### src/rtl/rain_frame_sequencer.sv
// Frame/palette sequencer for the glyph-rain animation, running in the pixel clock domain.
// Optional macro RAIN_SEQ_REVERSE_EN adds a 'reverse' input that counts frames down while in RUN.
module rain_frame_sequencer #(
  parameter int FRAME_W   = 10,
  parameter int PAL_SHIFT = 8
) (
  input  logic               clk,
  input  logic               rst_n,
  input  logic               vsync_in,
  input  logic               pause,
  input  logic               step,
  input  logic [1:0]         speed,
  input  logic               pal_auto,
  input  logic [1:0]         pal_manual,
`ifdef RAIN_SEQ_REVERSE_EN
  input  logic               reverse,
`endif
  output logic [FRAME_W-1:0] frame,
  output logic               intro_done,
  output logic [1:0]         pal_sel,
  output logic               frame_tick,
  output logic               paused
);

  typedef enum logic [1:0] {ST_INTRO, ST_RUN, ST_PAUSED} state_t;

  localparam logic [FRAME_W-1:0] FRAME_ONE  = {{(FRAME_W-1){1'b0}}, 1'b1};
  localparam logic [FRAME_W-1:0] FRAME_LAST = {FRAME_W{1'b1}};

  state_t             r_state;
  state_t             w_nextState;
  logic               r_vsyncD;
  logic               r_stepD;
  logic [2:0]         r_prescaler;
  logic [2:0]         w_nextPrescaler;
  logic               r_stepPend;
  logic               w_nextStepPend;
  logic [FRAME_W-1:0] r_frame;
  logic [FRAME_W-1:0] w_frameNext;
  logic               r_introDone;
  logic [1:0]         r_palSel;
  logic               r_frameTick;
  logic               w_vrise;
  logic               w_srise;
  logic               w_advance;
  logic               w_decrement;
  logic               w_wrap;
  logic               w_palHit;
  logic [2:0]         w_limit;

  assign w_vrise = vsync_in & ~r_vsyncD;
  assign w_srise = step & ~r_stepD;

`ifdef RAIN_SEQ_REVERSE_EN
  assign w_decrement = reverse & (r_state == ST_RUN);
`else
  assign w_decrement = 1'b0;
`endif

  assign w_frameNext = w_decrement ? (r_frame - FRAME_ONE) : (r_frame + FRAME_ONE);
  // Only an upward wrap from all-ones ends the intro; reverse wraps never do.
  assign w_wrap      = ~w_decrement & (r_frame == FRAME_LAST);
  assign w_palHit    = w_decrement ? (&w_frameNext[PAL_SHIFT-1:0])
                                   : (~|w_frameNext[PAL_SHIFT-1:0]);

  always_comb begin
    w_limit = 3'd0;
    case (speed)
      2'd0:    w_limit = 3'd0;
      2'd1:    w_limit = 3'd1;
      2'd2:    w_limit = 3'd3;
      default: w_limit = 3'd7;
    endcase
  end

  always_comb begin
    w_nextState     = r_state;
    w_nextPrescaler = r_prescaler;
    w_nextStepPend  = r_stepPend;
    w_advance       = 1'b0;
    case (r_state)
      ST_INTRO, ST_RUN: begin
        if (w_vrise) begin
          if (pause) begin
            w_nextState = ST_PAUSED;
          end else if (r_prescaler == w_limit) begin
            w_advance       = 1'b1;
            w_nextPrescaler = 3'd0;
          end else if (r_prescaler > w_limit) begin
            w_nextPrescaler = 3'd0;
          end else begin
            w_nextPrescaler = r_prescaler + 3'd1;
          end
        end
      end
      ST_PAUSED: begin
        // A step edge in the same cycle as vsync is consumed by that vsync.
        w_nextStepPend = r_stepPend | w_srise;
        if (w_vrise) begin
          if (!pause) begin
            w_nextState    = r_introDone ? ST_RUN : ST_INTRO;
            w_nextStepPend = 1'b0;
          end else if (w_nextStepPend) begin
            w_advance      = 1'b1;
            w_nextStepPend = 1'b0;
          end
        end
      end
      default: w_nextState = ST_INTRO;
    endcase
    if (w_advance && w_wrap && (r_state == ST_INTRO)) w_nextState = ST_RUN;
  end

  always_ff @(posedge clk) begin
    if (!rst_n) begin
      r_state     <= ST_INTRO;
      r_vsyncD    <= 1'b1;
      r_stepD     <= 1'b1;
      r_prescaler <= 3'd0;
      r_stepPend  <= 1'b0;
      r_frame     <= '0;
      r_introDone <= 1'b0;
      r_palSel    <= 2'd0;
      r_frameTick <= 1'b0;
    end else begin
      r_state     <= w_nextState;
      r_vsyncD    <= vsync_in;
      r_stepD     <= step;
      r_prescaler <= w_nextPrescaler;
      r_stepPend  <= w_nextStepPend;
      r_frameTick <= w_advance;
      if (w_advance) r_frame <= w_frameNext;
      if (w_advance && w_wrap) r_introDone <= 1'b1;
      if (!pal_auto) r_palSel <= pal_manual;
      else if (w_advance && w_palHit) r_palSel <= r_palSel + 2'd1;
    end
  end

  assign frame      = r_frame;
  assign intro_done = r_introDone;
  assign pal_sel    = r_palSel;
  assign frame_tick = r_frameTick;
  assign paused     = (r_state == ST_PAUSED);

endmodule

### config.mk
export PLATFORM = ihp-sg13g2
export DESIGN_NAME = rain_frame_sequencer
export DESIGN_NICKNAME = d
export VERILOG_FILES = /design/src/rtl/rain_frame_sequencer.sv
export SDC_FILE = /design/constraint.sdc
export NUM_CORES = 1
export LEC_CHECK = 0
export ABC_AREA = 1
export BUFFER_PORTS_ARGS = -buffer_cell sg13g2_buf_4
export CAP_MARGIN = 20
export CORE_MARGIN = 24
export CORE_UTILIZATION = 50
export DETAILED_ROUTE_END_ITERATION = 6
export GPL_ROUTABILITY_DRIVEN = 1
export MAX_ROUTING_LAYER = Metal4
export PLACE_DENSITY = 0.74
export SETUP_SLACK_MARGIN = 0.5
export SLEW_MARGIN = 20
export SYNTH_ARGS = -nofsm -noshare
export SYNTH_HDL_FRONTEND = slang
export SYNTH_SLANG_ARGS = --single-unit
### constraint.sdc
create_clock -name clk -period 3.2 [get_ports clk]
set_clock_uncertainty 0.15 [all_clocks]
set_input_delay 0.16 -clock clk [delete_from_list [all_inputs] [get_ports clk]]
set_output_delay 0.16 -clock clk [all_outputs]
set_load 0.05 [all_outputs]
# == After elaboration in Yosys (flattened, before gate mapping) ==
# Index checks and enable logic that the tools add are counted.
# word_totals
regBits,22
latch_bits,0
mem_bits_rw,0
romBits,0
inputBits,10
out_inout_bits,15
wordCells,68
n_memories,0
# op_classes
n_addsub,3
n_mul,0
n_div,0
n_lt_le_gt_ge,1
n_eq_ne,15
shifts,0
muxes,20
bitwise,7
reduce_logical,12
# ops
cell,n
2-bit 2-to-1 mux,6
"10-bit by 1-bit adder with 10-bit output, second input constant",1
"10-bit equality test, second input constant",1
1-bit 2-to-1 mux,9
3-bit one-hot mux with 3 select lines,1
4-bit AND reduction,2
8-bit OR reduction,1
3-bit 2-to-1 mux,2
"2-bit != test, second input constant",3
"3-bit != test, second input constant",2
"2-bit by 1-bit equality test with 1-bit output, second input constant",2
"2-bit equality test, second input constant",2
2-bit zero test,2
"2-bit by 1-bit != test with 1-bit output, second input constant",2
1-bit NOT,4
2-bit one-hot mux with 2 select lines,1
2-bit OR reduction,2
"3-bit by 1-bit adder with 3-bit output, second input constant",1
3-bit equality test,1
3-bit greater-than comparator,1
1-bit logical AND,3
"3-bit by 1-bit != test with 1-bit output, second input constant",1
"3-bit by 2-bit != test with 1-bit output, second input constant",1
3-bit AND reduction,1
5 further kinds,6

# == Longest topological paths before layout ==
# logic_depth
depth_word,11
depth_mapped,12
ltp_nobuf,12

# == Worst setup path after synthesis ==
# No wires, ideal clock.
# synth_timing
path_type,register to register
startpoint,register r_state[1]
endpoint,"register r_palSel[1], in the netlist pal_sel[1]"
setup_time_ns,0.121
arrival_time_ns,1.081
required_time_ns,2.929
setup_slack_ns,1.848
path_stages_with_launch,12
path_buffers,0
synth_period_minus_slack_ns,1.352
cell_sequence,dfrbpq_1 > inv_1 > nor2_1 > nor2_1 > nand2_1 > nor2_1 > nand2_1 > nand2_1 > nand3_1 > nand2_1 > nand2_1 > nor2b_1
# synth_between
word_cells_on_any_way,7
cone_classes,eq/ne: 3; mux: 1; reduce/logical: 3
# synth_lines
item,line,rtl
from (decl),30,state_t r_state;
from (signal assigned),126,r_state <= w_nextState;
2-bit equality test,n/a,
net paused,22,output logic paused
1-bit one-hot mux with 2 select lines,81,case (r_state)
1-bit logical AND,135,else if (w_advance && w_palHit) r_palSel <= r_palSel + 2'd1;
2-bit by 1-bit != test with 1-bit output (no source line),n/a,
to (signal assigned),134,if (!pal_auto) r_palSel <= pal_manual;
to (signal assigned),135,
to (decl),41,logic [1:0] r_palSel;
# The timed path passes the listed nets, and every way through them passes these cells.
# A chain may end at the register's enable or synchronous reset.

# == Worst setup path in the final report ==
# layout_timing
startpoint,input port vsync_in
endpoint,"register r_frame[7], in the netlist frame[7]"
# layout_between
elab_chain_len,3
word_cells_on_any_way,4
cone_classes,mux: 3; bitwise: 1
# layout_rtl
item,line,rtl
from (decl),9,"input logic vsync_in,"
1-bit AND *,51,assign w_vrise = vsync_in & ~r_vsyncD;
"1-bit 2-to-1 mux, on equally long branches","99, 83",
1-bit one-hot mux with 2 select lines *,81,
to (signal assigned),132,if (w_advance) r_frame <= w_frameNext;
to (decl),38,logic [FRAME_W-1:0] r_frame;
# Every way passes the cells marked *; elsewhere a longest branch is shown, timed or not.

==> flow_results.org <==
** Power
- Leakage component of the power :: 0.107 uW
- Dividing total power by cell area gives a power density of about 180 nW/um2.
- Worst vdd ir :: ~1600 uV

** Place
- Detailed placement finished with a half-perimeter wire length of roughly 3400 um.
- Port bufs :: 24
- At the end of routability-driven placement, the weighted congestion stood at 0.598.
- The placed instances occupy a cell area of between 2000 and 3000 um2.

** Detailed routing
- Detailed routing placed a total of around 94 um of wire on Metal4.
- Total Routed Length :: between 4000 and 5000 um
- Average vias per placed instance :: around 5
- Dividing the detail-routed wire length by the instance count gives around 19 um.
- For this block, wires on Metal2 add up to 2460 um.
- Number of DRC violations after detailed-routing iteration 0 :: between 50 and 60
- The detail route stage leaves a number of antenna-violating nets equal to 0.
- Number of DRC violations after detailed routing :: 0
- Count of vias placed by the detailed router :: about 1200
- Metal3 Wirelength :: 1650 um
- Before antenna repair, the detailed router went through 4 iterations.

** Setup path
- Traced cell by cell, the critical path runs through dlygate4sd3_1 > buf_4 > nand2b_1 > inv_1 > nand2_1 > nor2_2 > buf_1 > nand2_1 > nor2_1 > nor2_1 > nor2b_1.
- Start point of the critical path :: vsync_in
- Data arrival time at the worst-slack endpoint :: 1490 ps
- For this run, the slowest stage of the critical path takes ~350 ps.
- Grouping stages by cell kind, the critical path spends the most delay in simple AND/OR/NAND/NOR gates.
- Type of the worst setup path :: in2reg
- Max Fanout on Critical Path :: 8
- The critical path contains buffers and inverters numbering 4 combined.
- STA classifies the critical path startpoint as an input port.
- In this run the critical register-to-register path is launched from r_prescaler[0].
- Worst Reg2Reg Path Length in Cells :: 11
- The slowest stage of the critical path belongs to the cell dlygate4sd3_1.
- Crit Reg-Reg Endpoint :: frame[7]
- STA classifies the critical path endpoint as a flip-flop.
- Setup slack of the most critical reg-to-reg path :: 1710 ps
- Termination of the worst setup path :: frame[7]
- Stages on the worst setup path :: 11
- Data required time of the worst path :: ~3200 ps

** Synthesis
- Cell types occupying the most area after synthesis :: dfrbpq_1, nand2_1, a21oi_1, nor2_1, inv_1
- dfrbpq_1 takes more of the synthesized area than any other cell.
- Syn Std Cell Area :: between 2000 and 2500 um2
- For this run, the number of Yosys warnings is 1.
- Share of synthesized area occupied by flip-flops and latches :: 46.4%
- Distinct cell type count of the synthesized netlist :: 26
- After technology mapping, the gate count stands at ~170.
- Yosys top cell area share :: a little under half
- Register bit total from synthesis :: 22
- Each instance of the synthesized netlist takes up on average 13.6 um2.

** Finish
- Number of fill cells :: ~220
- 0 antenna diodes ended up in the layout.
- In the final design database the tool counted approximately 240 nets.
- In the final layout, the share of cells above drive strength 1 is between 20% and 30%.
- Multi-input gate area in the final layout :: ~1000 um2
- Summing all flip-flop and latch instances after layout gives approximately 1100 um2.
- With fillers left out, the area of the finished cells amounts to slightly below 3000 um2.
- The area growth from synthesis to layout is 24.7%.

** Floorplan
- Core footprint :: around 4300 um2
- Height of the die :: between 100 and 150 um
- Once the floorplan was initialized, standard cells occupied between 50% and 60% of the core.
- IO Pins :: 25
- The floorplan has 17 rows.
- Overall die area :: about 13000 um2
- Taps Inserted :: 0
- Chip width :: roughly 120 um

** Timing
- Tcrit/Tclk final :: 48.4%
- Final setup violation count :: 0
- Number of max-fanout violations in the final report :: 0
- Summed over all failing endpoints, the final setup total negative slack is 0 ps.
- The count of final hold-check violations came to 0.
- Final Slew Violations :: 0
- Setup repair after global routing left no endpoint under its margin.
- Relative slew slack :: about nine tenths
- Period minus WS final :: between 1500 and 2000 ps
- Derived from the worst setup path, the maximum achievable clock frequency is ~650 MHz.
- Measured slew at the worst slew-check pin :: between 200 and 300 ps

** Clocking
- In this run the post-CTS setup repair buffer count came out at 0.
- After clock tree synthesis, the clock-pin slew on the worst setup and hold paths is 80 ps.
- Clock tree from TritonCTS :: built
- Worst skew pair latency :: approximately 210 ps
- TritonCTS created 5 clock buffers.
- CTS sink cnt :: 22
- The H-tree was split into 2 levels.
- CTS Root Cell :: buf_2
- Counting along the longest clock path gives a buffer depth of 2.

** Global route
- Global routing consumed, on the Metal2 layer, ~12% of the routing resources.
- Entering global routing, the biggest net connects 9 pins.
- Overall Global Routing Usage :: between 6 and 7%
- Routing usage on Metal4 :: 0%
- Antenna violations before repair :: 0
- Layer with the highest usage after global routing :: Metal2
- The number of global-route vias before repair is ~1200.
- Wire length of the first global-routing pass :: around 7100 um
- Global routing finished with a remaining overflow of 0.
- Metal3 GRT Util :: approximately 6.9%

** Outcome
- The run finished with clean final reports.

** Min path
- The tightest min-delay check is of the in2reg type.

** Job
- Max-cap violations in this run came to 0.
[Yosys cell counts, drive strengths merged]
library cell  count
nor4              1
buf               3
and3              1
nand2b            4
tiehi             1
nand4             1
nand2            33
xnor2             2
a21o              2
nor3             10
and2              1
nand3            10
nor2             25
a21oi            16
nand3b            1
inv              28
o21ai             5
nor2b             5
dfrbpq           22
[tightest hold or removal path, stage by stage]
cell,delay (ps)
buf_4,60
nand2_1,30
nand2_1,50
nor2_1,50
nor2_1,30
[repair_timing]
item | in CTS | in global routing
hold buffers | 2 | 0
gates resized for setup | 0 | 0
endpoints found under the hold margin | 2 | 0
[state kept, by name, summed over array words and instances, names as in the netlist]
name,count
frame,10
frame_tick,1
intro_done,1
pal_sel,2
r_prescaler,3
r_state,2
r_stepD,1
r_stepPend,1
r_vsyncD,1
[routing by layer]
| layer | part of all wire, % | up-vias |
|---|---|---|
| Metal1 | - | 638 |
| Metal5 | 0 | - |
| Metal3 | 39 | 25 |
| Metal4 | 2.2 | 0 |
| Metal2 | 59 | 495 |
[how the worst min path moves through the flow]
stage,start,end,slack (ps),depth (start not counted)
final,pal_manual[0],pal_sel[0],50,5
after global routing,pal_manual[0],pal_sel[0],40,5
after CTS,pal_manual[0],pal_sel[0],50,5
after detailed placement,r_prescaler[2],r_prescaler[2],130,2
after global placement,r_prescaler[2],r_prescaler[2],140,2
after floorplan,step,r_stepD,110,1
[cell families (layout without fill, tap and decap cells)]
family / Yosys count / after routing / synth area share, %
buffers and inverters: 31 / 64 / 8.44
AND/OR/NAND/NOR: 92 / 92 / 34.3
flip-flops: 22 / 22 / 46.4
other: 1 / 22 / 0.313
XOR/XNOR: 2 / 2 / 1.25
AO/OA/AOI/OAI: 23 / 23 / 9.30
[cells in the final DEF, fill, tap and decap left out]
cell / instances
nand2_1: 29
inv_1: 27
buf_4: 24
dfrbpq_1: 22
tiehi: 22
nor2_1: 20
a21oi_1: 16
nand3_1: 10
nor3_1: 8
nor2_2: 5
o21ai_1: 5
buf_2: 5
nand2_2: 4
nor2b_1: 4
nand2b_1: 3
inv_2: 3
buf_1: 3
a21o_1: 2
xnor2_1: 2
nor3_2: 2
dlygate4sd3_1: 2
nor2b_2: 1
nor4_1: 1
nand3b_1: 1
and3_1: 1
nand2b_2: 1
and2_1: 1
nand4_1: 1
[final cells by class]
cell class | instances | share of cell area, %
clock inverters | 2 | 0.376
flip-flops and latches | 22 | 37.2
repair buffers | 29 | 13.9
multi-input cells | 117 | 36.0
tie cells | 22 | 5.51
clock buffers | 5 | 1.57
inverters | 28 | 5.45
[where the power goes]
group / switching [uW] / internal [uW]
Combinational: 23.8 / 17.6
Sequential: 2.60 / 372
Clock: 62.1 / 33.3
Total: 88.5 / 422
[per-stage QoR]
stage	util (%)	hold slack, ps	setup WS (ps)	power [uW]	std cells
finish	66.6	52.4	1650	511	225
global route	66.6	42.4	1500	530	225
CTS	66.6	52.1	1660	514	225
detailed placement	64.5	133	1740	421	216
global placement	64.5	137	1810	420	216
floorplan	-	107	1850	407	192
(Power assumes the default switching activity.)
